**src/rtl/pi_sim_pkg.sv**
```systemverilog
// pi_sim_pkg: shared widths, FSM states and circle-threshold helper for the Monte Carlo pi tally
package pi_sim_pkg;
  localparam int COORD_W = 9;
  localparam int CNT_W = 32;
  localparam int THRESH_BIT = 2 * COORD_W;
  typedef enum logic [1:0] {IDLE, RUN, DRAIN, DONE} state_e;
  function automatic int thresh_bit(input int w);
    return 2 * w;
  endfunction
endpackage

```
**src/rtl/pi_inside_pipe.sv**
```systemverilog
// pi_inside_pipe: coords -> squares -> quarter-circle compare, all stages share one advance enable
module pi_inside_pipe
  import pi_sim_pkg::*;
#(
  parameter int W = COORD_W
) (
  input  logic         clk,
  input  logic         reset,
  input  logic         advance,
  input  logic         in_valid,
  input  logic [W-1:0] in_x,
  input  logic [W-1:0] in_y,
  output logic         s0_valid,
  output logic         s1_valid,
  output logic         out_valid,
  output logic [W-1:0] out_x,
  output logic [W-1:0] out_y,
  output logic         out_inside
);
  localparam int TB = thresh_bit(W);
  logic v0_q, v0_d, v1_q, v1_d, v2_q, v2_d, in2_q, in2_d;
  logic [W-1:0] x0_q, x0_d, y0_q, y0_d, x1_q, x1_d, y1_q, y1_d, x2_q, x2_d, y2_q, y2_d;
  logic [2*W-1:0] xx_q, xx_d, yy_q, yy_d;
  logic [2*W:0] sum;
  always_comb begin
    sum = {1'b0, xx_q} + {1'b0, yy_q};
    v0_d = advance ? in_valid : v0_q;
    x0_d = advance ? in_x : x0_q;
    y0_d = advance ? in_y : y0_q;
    v1_d = advance ? v0_q : v1_q;
    x1_d = advance ? x0_q : x1_q;
    y1_d = advance ? y0_q : y1_q;
    xx_d = advance ? (2*W)'(x0_q) * (2*W)'(x0_q) : xx_q;
    yy_d = advance ? (2*W)'(y0_q) * (2*W)'(y0_q) : yy_q;
    v2_d = advance ? v1_q : v2_q;
    x2_d = advance ? x1_q : x2_q;
    y2_d = advance ? y1_q : y2_q;
    in2_d = advance ? !sum[TB] : in2_q;
  end
  always_ff @(posedge clk) begin
    if (reset) begin
      {v0_q, v1_q, v2_q, in2_q} <= '0;
      {x0_q, y0_q, x1_q, y1_q, x2_q, y2_q} <= '0;
      {xx_q, yy_q} <= '0;
    end else begin
      {v0_q, v1_q, v2_q, in2_q} <= {v0_d, v1_d, v2_d, in2_d};
      {x0_q, y0_q, x1_q, y1_q, x2_q, y2_q} <= {x0_d, y0_d, x1_d, y1_d, x2_d, y2_d};
      {xx_q, yy_q} <= {xx_d, yy_d};
    end
  end
  assign s0_valid = v0_q;
  assign s1_valid = v1_q;
  assign out_valid = v2_q;
  assign out_x = x2_q;
  assign out_y = y2_q;
  assign out_inside = in2_q;
endmodule

```
**src/rtl/pi_point_tally.sv**
```systemverilog
// pi_point_tally: run FSM, LFSR issue control and hit tallies around pi_inside_pipe.
// Define PI_TALLY_BACKPRESSURE_EN to honour out_ready; otherwise the pipeline never stalls.
module pi_point_tally
  import pi_sim_pkg::*;
#(
  parameter int COORD_W = pi_sim_pkg::COORD_W,
  parameter int CNT_W = pi_sim_pkg::CNT_W
) (
  input  logic                 clk,
  input  logic                 reset,
  input  logic                 start,
  input  logic [CNT_W-1:0]     n_samples,
  input  logic [2*COORD_W-1:0] rand_q,
  output logic                 rand_en,
  output logic                 out_valid,
  input  logic                 out_ready,
  output logic [COORD_W-1:0]   out_x,
  output logic [COORD_W-1:0]   out_y,
  output logic                 out_inside,
  output logic [CNT_W-1:0]     total_cnt,
  output logic [CNT_W-1:0]     inside_cnt,
  output logic                 busy,
  output logic                 done
);
  state_e state_q, state_d;
  logic [CNT_W-1:0] issued_q, issued_d, target_q, target_d, total_q, total_d, inside_q, inside_d;
  logic busy_q, busy_d, done_q, done_d;
  logic rdy, adv, acc, v0, v1;
`ifdef PI_TALLY_BACKPRESSURE_EN
  assign rdy = out_ready;
`else
  assign rdy = 1'b1 | out_ready;
`endif
  assign adv = !out_valid | rdy;
  assign acc = out_valid & rdy;
  assign rand_en = (state_q == RUN) && adv && (issued_q < target_q);
  pi_inside_pipe #(.W(COORD_W)) u_pipe (
    .clk(clk), .reset(reset), .advance(adv), .in_valid(rand_en),
    .in_x(rand_q[2*COORD_W-1:COORD_W]), .in_y(rand_q[COORD_W-1:0]),
    .s0_valid(v0), .s1_valid(v1), .out_valid(out_valid),
    .out_x(out_x), .out_y(out_y), .out_inside(out_inside)
  );
  always_comb begin
    state_d = state_q;
    issued_d = issued_q + CNT_W'(rand_en);
    target_d = target_q;
    total_d = total_q + CNT_W'(acc);
    inside_d = inside_q + CNT_W'(acc & out_inside);
    if (start && (state_q == IDLE || state_q == DONE)) begin
      state_d = (n_samples == '0) ? DONE : RUN;
      issued_d = '0;
      target_d = n_samples;
      total_d = '0;
      inside_d = '0;
    end else if (state_q == RUN && rand_en && issued_d == target_q) begin
      state_d = DRAIN;
    end else if (state_q == DRAIN && acc && !v0 && !v1) begin
      state_d = DONE;
    end
    busy_d = (state_d == RUN) || (state_d == DRAIN);
    done_d = state_d == DONE;
  end
  always_ff @(posedge clk) begin
    if (reset) begin
      state_q <= IDLE;
      {issued_q, target_q, total_q, inside_q} <= '0;
      {busy_q, done_q} <= '0;
    end else begin
      state_q <= state_d;
      {issued_q, target_q, total_q, inside_q} <= {issued_d, target_d, total_d, inside_d};
      {busy_q, done_q} <= {busy_d, done_d};
    end
  end
  assign total_cnt = total_q;
  assign inside_cnt = inside_q;
  assign busy = busy_q;
  assign done = done_q;
endmodule
```
**config.mk**
```make
export PLATFORM = asap7
export DESIGN_NAME = pi_point_tally
export DESIGN_NICKNAME = d
export VERILOG_FILES = /design/src/rtl/pi_sim_pkg.sv /design/src/rtl/pi_inside_pipe.sv /design/src/rtl/pi_point_tally.sv
export SDC_FILE = /design/constraint.sdc
export NUM_CORES = 1
export LEC_CHECK = 0
export ABC_AREA = 1
export BUFFER_PORTS_ARGS = -buffer_cell BUFx4_ASAP7_75t_R
export CAP_MARGIN = 20
export CORE_AREA = 1 1 19.6 19.8
export CORNER = WC
export CTS_CLUSTER_SIZE = 24
export DETAILED_ROUTE_END_ITERATION = 8
export DIE_AREA = 0 0 20.6 20.8
export PLACE_DENSITY = 0.79
export SLEW_MARGIN = 40
export SYNTH_ARGS = -nofsm -noshare
export SYNTH_HDL_FRONTEND = slang
export SYNTH_SLANG_ARGS = --single-unit
```
**constraint.sdc**
```tcl
# times in ps, capacitances in fF
create_clock -name clk -period 1135 [get_ports clk]
set_clock_uncertainty 10 [all_clocks]
set_input_delay 56.75 -clock clk [delete_from_list [all_inputs] [get_ports clk]]
set_output_delay 56.75 -clock clk [all_outputs]
set_load 1 [all_outputs]
```
==> out/qor.txt, run 1 <==
Peak supply drop: 0.000829 V
CP startpoint: u_pipe.y0_q[2]
Worst Max-Slew Pin Slew: 179 ps
Yosys cell types: 42
RSZ-0062 raised after global routing: false
Outcome: finished clean
Die area: 428 µm²
Setup CP Type: reg2reg
Setup TNS: 0 ps
Fill count: 1,822
Maxcap violations: 0
Clk buf depth: 3
Mapped Cells: 1,747
Area of the multi-input gates: 124 µm²
Starting Density: 60.2%
Final core utilization: 69.5%
Largest delay contributor family on the critical path: adder cells
Hold path depth: 5
Syn_area_per_cell: 0.119 µm²
Hpwl dp: 2830 µm
Worst R2R End: u_pipe.yy_q[17]
Std cell rows: 69
Worst EP arrival: 1142 ps
Final hold slack: 11.0 ps
DR WL/cell: 1.70 µm
CTS H-tree lvls: 1
Input/output buffers: 139
Critical Path Sink: u_pipe.yy_q[17]
Core area: 345 µm²
# diodes: 0
Worst-path clk slew: 23 ps
Final ANT Viol Nets: 0
CTS Sinks: 222
Ratio of cells with drive above 1 in the final layout: 33.9%
Warnings, synthesis: 1
Worst reg2reg path depth: 16
Post-synthesis sequential area ratio: 31.1%
Top cells by area, synth: DFFHQNx1 31%, NOR2x1 10%, NAND2x1 7.3%
Worst EP required: 1245 ps
I/O pin total: 141
Critical Path Fanout Max: 8
Commonest non-fill, non-tap cell in the layout: INVx1
Vias: 14,030
Vias in the first global route: 13,898
Max stage delay on crit path: 120 ps
CP max-delay cell: FAx1
#FFs+latches synth: 222
Cell depth of the worst setup path: 16
Largest net degree at the start of global routing: 49
Hold crit path type: in2reg
Hold Fails Final Rpt: 0
DRT iter0 DRCs: 201
Die Span Y: 20.8 µm
First-pass GRT wire length: 6130 µm
Grt total ovfl: 0
Via density: 6.52
Commonest non-fill, non-tap cells in the layout: 301 x INVx1, 239 x NOR2x1, 222 x DFFHQNx1
Pwr per Cell Area: 1850 nW/µm²
CTS tree: done
Initial DRT Pass Iterations: 4
Fin crit share: 91.0%
Top cell type by total area after synthesis: DFFHQNx1
Crit path buffers/inverters: 3
Slew Limit Fails: 0
Fin crit period: 1033 ps
Number of CTS-inserted buffers: 28
CP Capture Type: flip-flop
CTS root buf: BUFx4
Syn Nets: 1,837
Fmax: 969 MHz
Leak pwr: 3150 nW
Ys async rst share: 0%
Most numerous cell on the critical path: FAx1
CP Launch Type: flip-flop
FF-to-FF setup slack: 102 ps
Nets@finish: 2,083
Cells along the critical path: INVx1, NAND2x1, FAx1, BUFx3, FAx1, FAx1, FAx1, INVx1, OA21x2, AO21x1, AO21x1, NAND2x1, AO21x1, OA21x2, OR3x1, AOI21x1
FF+latch area: 64.7 µm²
Reg2reg start: u_pipe.y0_q[2]
Mapped cell area: 208 µm²
Final setup viols: 0
Die width: 20.6 µm
Area growth, synth to finish: 15.3%
DRC: 0
GR Util All Layers: 10.5%
Clk Latency, worst-skew pair: 148 ps
Final WL: 3660 µm
Synth top area share: 31.1%
Slew margin rel.: 44.2%
Final Wtd Congestion: 0.576
Dominant synthesized flop cell: DFFHQNx1
[worst reg2reg max path: cells and delay by family (launching register included)]
kind	cells	stage delay, ps
compound gates	6	224
fa+ha+maj	4	407
buf+inv	3	154
flops	1	109
simple gates	3	102
[kinds of logic (layout without fill, tap and decap cells)]
group | after synthesis | in the layout | synth area share (%)
AND/OR/NAND/NOR | 680 | 680 | 30.9
buffers and inverters | 376 | 643 | 9.05
AO/OA/AOI/OAI | 310 | 310 | 16.0
flip-flops | 222 | 222 | 31.1
XOR/XNOR | 109 | 109 | 8.47
adder cells (fa/ha/maj) | 50 | 50 | 4.42
[metrics by stage]
step           setup WS [ps]  cells  power (W)  cell area (µm²)
3_5_place_dp            23.4   1975   0.000281              223
2_1_floorplan           98.5   1747   0.000269              208
3_3_place_gp            35.4   1970   0.000279              222
4_1_cts                 18.1   2147   0.000444              239
6_report                 102   2152   0.000443              240
5_1_grt                 48.0   2152   0.000456              240
[report_power, final]
part           switching [W]  internal (W)  total [W]
clock              0.0000641     0.0000979   0.000162
combinational      0.0000418     0.0000399  0.0000841
sequential        0.00000584      0.000190   0.000197
[synthesized netlist by cell type, types with 5 or more instances]
cell type / number
NAND2x1: 173
NAND3x1: 32
MAJx2: 14
DFFHQNx1: 222
NOR2x1: 239
OAI21x1: 45
AO22x1: 8
AO32x1: 8
AND3x1: 89
OR5x1: 5
AO21x1: 60
XNOR2x1: 8
INVx1: 304
NAND2x2: 5
BUFx3: 8
OA21x2: 119
AND2x2: 84
NOR3x1: 12
OR3x1: 12
NOR2x2: 6
AND5x1: 5
BUFx2: 58
XNOR2x2: 32
XOR2x2: 68
AOI21x1: 55
OR4x1: 7
FAx1: 36
[state kept, by name, indices dropped and copies added (netlist names), 2 cells and up]
name / cells
issued_q: 32
total_cnt: 32
target_q: 32
u_pipe.x1_q: 8
u_pipe.out_y: 9
u_pipe.y1_q: 8
u_pipe.y0_q: 9
u_pipe.out_x: 9
state_q: 2
u_pipe.xx_q: 17
u_pipe.yy_q: 17
inside_cnt: 32
u_pipe.x0_q: 9
[per-layer routing]
metal  track usage [%]  vias to the layer above  routed length [µm]
M7                   0                        -                   0
M2                21.8                     7542                1340
M4                2.20                      124                 239
M5                1.76                        0                 102
M6                   0                        0                   0
M1                   -                     5857                   -
M3                24.6                      507                1980
[worst min path at each step]
stage	from	endpoint	slack (ps)
final	start	busy	11
after detailed placement	u_pipe.x1_q[6]	u_pipe.out_x[6]	63
after CTS	n_samples[6]	target_q[6]	0.1
after global placement	u_pipe.x1_q[3]	u_pipe.out_x[3]	63
after global routing	n_samples[22]	target_q[22]	3
after floorplan	rand_q[9]	u_pipe.x0_q[0]	58
[layout make-up]
class                   instances  area share [%]
clock buffers                  51            3.19
inverters                     307            5.66
multi-input cells            1149            51.9
flip-flops and latches        222            27.0
well taps                     138            1.68
repair buffers                285            10.6
[repair_timing]
item	CTS	global route
setup buffers	0	1
endpoints found under the setup margin	0	4
hold buffers	121	2
resized for setup	0	0
endpoints found under the hold margin	78	2
No activity file was read; power rests on OpenSTA's default activity.
==> run 2: changes to the inputs <==
CORE_AREA = 1 1 21 21.2   (was 1 1 19.6 19.8)
DIE_AREA = 0 0 22 22.2   (was 0 0 20.6 20.8)
PLACE_DENSITY = default   (was 0.79)
PLACE_DENSITY_LB_ADDON = 0.1   (was default)
SYNTH_HIERARCHICAL = 1   (was default)
SYNTH_MINIMUM_KEEP_SIZE = 0   (was default)
==> run 2 against run 1 <==
  * Non-clock buffer count grew 35
  * Cell count up 16%
  * Die area up 14%
  * Final area up 15%
  * Synthesized cell count up 18%
  * Hold slack better by 5.4 ps
  * First-iteration DRC count is 20% higher
  * Critical endpoint is now u_pipe/xx_q[13]
  * Sequential share of layout area shrank 3.4 points
  * Via count grew 24%
==> out/qor.txt, run 2 <==
Final Wtd Congestion: 0.602 (+4.4%)
Peak supply drop: 0.00108 V (+31%)
RSZ-0062 raised after global routing: false
DRT iter0 DRCs: 242 (+20%)
Slew margin rel.: 41.9% (-2.3 points)
Ys async rst share: 0% (unchanged)
Outcome: finished clean
Largest net degree at the start of global routing: 102 (+110%)
Final worst slack: 126 ps (+24.0 ps)
Grt total ovfl: 0 (unchanged)
Worst Max-Slew Pin Slew: 186 ps (+7.34 ps)
CTS H-tree lvls: 1 (unchanged)
First-pass GRT wire length: 7850 µm (+28%)
Syn_area_per_cell: 0.118 µm² (-0.66%)
Vias in the first global route: 16,733 (+20%)
Hold crit path type: in2reg
Worst EP arrival: 1128 ps (-14 ps)
Core area: 398 µm² (+15%)
GR Util All Layers: 12.0% (+1.5 points)
Std cell rows: 74 (+7.2%)
Mapped Cells: 2,057 (+18%)
Yosys cell types: 50 (+19%)
Count leader, synth: INVx1
Post-CTS Resized: 0 (unchanged)
Commonest non-fill, non-tap cells in the layout: 300 x INVx1, 221 x DFFHQNx1, 218 x NOR2x1
Hpwl dp: 3650 µm (+29%)
Input/output buffers: 139 (unchanged)
Ratio of cells with drive above 1 in the final layout: 35.1% (+1.2 points)
CP Launch Type: flip-flop
Clk Latency, worst-skew pair: 158 ps (+10 ps)
Fin crit share: 88.9% (-2.1 points)
Final setup viols: 0 (unchanged)
CTS tree: done
Synth top area share: 26.6% (-4.5 points)
Worst EP required: 1254 ps (+10 ps)
Final WL: 4810 µm (+31%)
DRC: 0 (unchanged)
Fin crit period: 1009 ps (-24.0 ps)
Nets@finish: 2,407 (+16%)
Dpl cell area: 256 µm² (+15%)
Setup CP Type: reg2reg
Mapped cell area: 243 µm² (+17%)
Slew Limit Fails: 0 (unchanged)
Maxcap violations: 0 (unchanged)
Vias: 17,453 (+24%)
Die width: 22 µm (+6.8%)
Area growth, synth to finish: 13.0%
CP Capture Type: flip-flop
Initial DRT Pass Iterations: 4 (unchanged)
Worst reg2reg path depth: 14 (-2)
Clk buf depth: 3 (unchanged)
Hold Fails Final Rpt: 0 (unchanged)
I/O pin total: 141 (unchanged)
Tot Pwr: 0.000481 W (+8.6%)
Commonest cells post-synth: 303 x INVx1, 222 x DFFHQNx1, 218 x NOR2x1, 180 x NAND2x1, 146 x AOI21x1
Setup TNS: 0 ps (unchanged)
Worst-path clk slew: 23 ps (about the same)
Leak pwr: 3610 nW (+15%)
Hold path depth: 5 (unchanged)
Die Span Y: 22.2 µm (+6.7%)
Warnings, synthesis: 33 (+32)
# diodes: 0 (unchanged)
Number of CTS-inserted buffers: 29 (+3.6%)
Inst Count DP: 2,281 (+15%)
Fmax: 992 MHz (+2.4%)
Place WS: 127 ps (+104 ps)
Top cell type by total area after synthesis: DFFHQNx1
DR WL/cell: 1.93 µm (+14%)
CTS Sinks: 222 (unchanged)
Final Instance Area: 275 µm² (+15%)
Final ANT Viol Nets: 0 (unchanged)
Via density: 7.01 (+7.6%)
Fin cells: 2,488 (+16%)
Pwr per Cell Area: 1750 nW/µm² (-5.2%)
#FFs+latches synth: 222 (unchanged)
Die area: 488 µm² (+14%)
Dominant synthesized flop cell: DFFHQNx1
Post-synthesis sequential area ratio: 26.6% (-4.5 points)
Critical Path Fanout Max: 9 (+1)
CTS root buf: BUFx4
Commonest non-fill, non-tap cell in the layout: INVx1
Starting Density: 61.1% (+0.83 points)
Top cells by area, synth: DFFHQNx1 27%, NOR2x1 7.8%, AOI21x1 7.0%
-- run 2: cell types whose count changed after synthesis, sizes merged, moves of 11 or more --
cell	before	now
NOR2	245	234
OA21	119	138
AND3	89	104
BUF	69	93
OA211	3	15
AND4	4	15
XOR2	69	88
OAI21	45	92
NAND2	178	192
AOI21	55	146
AO21	60	109
INV	307	335
-- run 2: power by group --
group,total (W),switching (W),internal (W)
Clock,0.000163,0.0000676,0.0000949
Combinational,0.000117,0.0000586,0.0000555
Sequential,0.000202,0.00000930,0.000192
Total,0.000481,0.000136,0.000342
-- run 2: timing repair --
| item | 4_1_cts | 5_1_grt |
|---|---|---|
| hold buffers | 147 | 5 |
| hold endpoints to repair | 71 | 7 |
| endpoints found under the setup margin | 0 | 0 |
| setup buffers | 0 | 0 |
-- run 2: final timing paths --
kind / startpoint / end / slack, ps
worst max register to register: u_pipe/x0_q[2] / u_pipe/xx_q[13] / 126
worst min register to register: u_pipe/x1_q[7] / u_pipe/out_x[7] / 64
worst min-delay path: rand_q[14] / u_pipe/x0_q[5] / 16
worst max-delay path: u_pipe/x0_q[2] / u_pipe/xx_q[13] / 126
-- run 2: metal layers --
layer	part of all wire (%)	wire, µm	global-route usage [%]
M7	0	0	0
M6	0	0	0
M5	2.3	111	1.98
M4	9.0	434	2.85
M3	48	2320	24.3
M2	40	1940	29.1
-- run 2: per-stage QoR --
step | util, % | hold slack, ps
global route | 69.0 | 3.62
global placement | 63.9 | 63.8
floorplan | - | 62.7
CTS | 68.8 | 0.438
detailed placement | 64.2 | 65.1
finish | 69.0 | 16.4
-- run 2: logic make-up after synthesis --
| kind of cell | synth area share [%] |
|---|---|
| AO/OA/AOI/OAI | 23.5 |
| XOR/XNOR | 8.16 |
| adder cells (fa/ha/maj) | 3.59 |
| buffers and inverters | 9.84 |
| flip-flops | 26.6 |
| other | 0.0180 |
| AND/OR/NAND/NOR | 28.3 |
-- run 2: final cells by class --
class	instances	area [µm²]
clock inverter	1	0.117
multi-input combinational	1406	154
inverter	335	15.3
tap	148	4.32
sequential	222	64.7
fill	2196	123
timing repair buffer	320	28.2
clock buffer	52	7.46
tie	4	0.175
-- run 2: worst max-delay path, cell delays in order, from the launching register on --
cell and delay (ps):
DFFHQNx1 140, NOR2x2 67, NAND2x1 64, AND2x2 46, INVx1 27, OAI21x1 31
FAx1 101, FAx1 119, FAx1 128, XOR2x2 76, AO21x1 48, AO21x1 44
AOI21x1 23, OR2x2 39, AOI21x1 16
==> run 3: changes to the inputs <==
CORE_AREA = 1 1 24.4 24.6   (was 1 1 21 21.2)
DIE_AREA = 0 0 25.4 25.6   (was 0 0 22 22.2)
==> run 3 against run 2 <==
  * Sequential power barely moved
  * Register-to-register slack improved by 9 ps
  * Combinational power fell by 4%
  * Cell count fell by 2.9%
  * Critical path type unchanged
  * Largest power group unchanged
==> out/qor.txt, run 3 (same netlist as run 2, synthesis figures left out) <==
Final Wtd Congestion: 0.587 (-2.4%)
Worst Max-Slew Pin Slew: 182 ps (-4.14 ps)
# diodes: 0 (unchanged)
CP Capture Type: flip-flop
CP max-delay cell: DFFHQNx1
Setup CP Type: reg2reg
Vias in the first global route: 16,202 (-3.2%)
Die Span Y: 25.6 µm (+15%)
First-pass GRT wire length: 8040 µm (+2.3%)
Pwr per Cell Area: 1760 nW/µm² (+0.62%)
Tot Pwr: 0.000474 W (-1.5%)
CTS Sinks: 222 (unchanged)
Hold-fix buffers, CTS: 81 (-45%)
Clk Latency, worst-skew pair: 122 ps (-36 ps)
Setup Fix Bufs, Post-CTS: 0 (unchanged)
Final setup viols: 0 (unchanged)
Worst EP arrival: 1085 ps (-43 ps)
DRC: 0 (unchanged)
DR WL/cell: 2.08 µm (+7.4%)
CTS root buf: BUFx8
Worst EP required: 1220 ps (-34 ps)
Area of the multi-input gates: 154 µm² (unchanged)
Fin crit share: 88.1% (-0.78 points)
Slew margin rel.: 43.2% (+1.3 points)
Peak supply drop: 0.000817 V (-25%)
Std cell rows: 87 (+18%)
Hold crit path type: in2reg
CTS H-tree lvls: 1 (unchanged)
Critical Path Fanout Max: 9 (unchanged)
Nets@finish: 2,325 (-3.4%)
Starting Density: 44.4% (-17 points)
Die width: 25.4 µm (+15%)
Leak pwr: 3510 nW (-2.8%)
Dpl cell area: 256 µm² (about the same)
Grt total ovfl: 0 (unchanged)
FF+latch area: 64.8 µm² (about the same)
RSZ-0062 raised after global routing: false
Initial DRT Pass Iterations: 3 (-1)
CP Launch Type: flip-flop
Hpwl dp: 3920 µm (+7.5%)
Commonest non-fill, non-tap cells in the layout: 300 x INVx1, 220 x DFFHQNx1, 218 x NOR2x1
Post-CTS Resized: 0 (unchanged)
GR Util All Layers: 9.38% (-2.6 points)
I/O pin total: 141 (unchanged)
DRT iter0 DRCs: 258 (+6.6%)
Area growth, synth to finish: 10.6%
Via density: 6.93 (-1.2%)
Setup TNS: 0 ps (unchanged)
Cells along the critical path: NOR2x1, AND2x2, INVx1, AND2x2, AO21x1, FAx1, FAx1, FAx1, XOR2x2, AND2x2, INVx1, OAI21x1, AOI21x1, OR2x2, AOI21x1
Number of CTS-inserted buffers: 16 (-45%)
Fin crit period: 1000 ps (-8.82 ps)
Fill count: 2,959 (+35%)
Max stage delay on crit path: 153 ps (+13 ps)
Vias: 16,745 (-4.1%)
Core area: 548 µm² (+38%)
Slew Limit Fails: 0 (unchanged)
Worst-path clk slew: 22 ps (about the same)
Final ANT Viol Nets: 0 (unchanged)
Hold Fails Final Rpt: 0 (unchanged)
Crit path buffers/inverters: 2 (+1)
Ratio of cells with drive above 1 in the final layout: 32.3% (-2.8 points)
Die area: 650 µm² (+33%)
Clk buf depth: 3 (unchanged)
Maxcap violations: 0 (unchanged)
Outcome: finished clean
Largest net degree at the start of global routing: 102 (unchanged)
Final Instance Area: 269 µm² (-2.1%)
CTS tree: done
Final WL: 5020 µm (+4.3%)
Input/output buffers: 139 (unchanged)
Commonest non-fill, non-tap cell in the layout: INVx1
Fmax: 1000 MHz (+0.88%)
Largest delay contributor family on the critical path: adder cells
run 3: changes by cell type in the layout (fill, tap and decap cells not counted), moves of 4 or more:
cell	change
BUFx2	-76
BUFx8	-23
BUFx16f	+14
BUFx4f	-4
run 3: area by class of cell:
class	count	area share, %
inverter	335	5.68
timing repair buffer	251	8.42
sequential	222	24.1
clock inverter	3	0.108
clock buffer	22	2.29
multi-input combinational	1406	57.5
tie	4	0.0651
tap	174	1.89
run 3: stage by stage:
stage          worst slack, ps  hold slack, ps  util (%)  instances
4_1_cts                    128           0.129      48.9       2410
5_1_grt                   77.0           0.333      49.1       2417
6_report                   135            5.33      49.1       2417
3_3_place_gp               132            64.2      46.6       2299
3_5_place_dp               133            64.9      46.7       2304
2_1_floorplan              193            62.7         -       2060
run 3: per-layer routing:
metal | up-vias | share of wire (%) | track usage, % | wire (µm)
M7 | - | 0 | 0 | 0
M6 | 0 | 0 | 0 | 0
M5 | 0 | 2.6 | 1.63 | 131
M4 | 122 | 5.3 | 1.84 | 265
M3 | 486 | 51 | 20.1 | 2530
M2 | 9285 | 42 | 21.7 | 2090
M1 | 6852 | - | - | -
run 3: worst register-to-register path, delay by kind of cell, from the launching register on:
family | cells | stage delay [ps]
adders and majority gates | 3 | 352
DFF | 1 | 153
buffers and inverters | 2 | 37
AOI/OAI and AO/OA | 4 | 122
and+or+nand+nor | 5 | 223
xor gates and xnor gates | 1 | 76
run 3: path summary, 6_finish.rpt:
check / startpoint / slack [ps] / cells after the start / to
worst max register to register: u_pipe/y0_q[7] / 135 / 15 / u_pipe/yy_q[13]
worst max-delay path: u_pipe/y0_q[7] / 135 / 15 / u_pipe/yy_q[13]
worst min-delay path: n_samples[0] / 5 / 3 / target_q[0]
worst min register to register: u_pipe/x1_q[1] / 65 / 1 / u_pipe/out_x[1]
run 3: power by group:
group | leakage [nW] | total [W] | switching, W | internal [W]
Sequential | 593 | 0.000202 | 0.00000927 | 0.000192
Combinational | 2780 | 0.000112 | 0.0000574 | 0.0000522
Clock | 137 | 0.000160 | 0.0000689 | 0.0000905
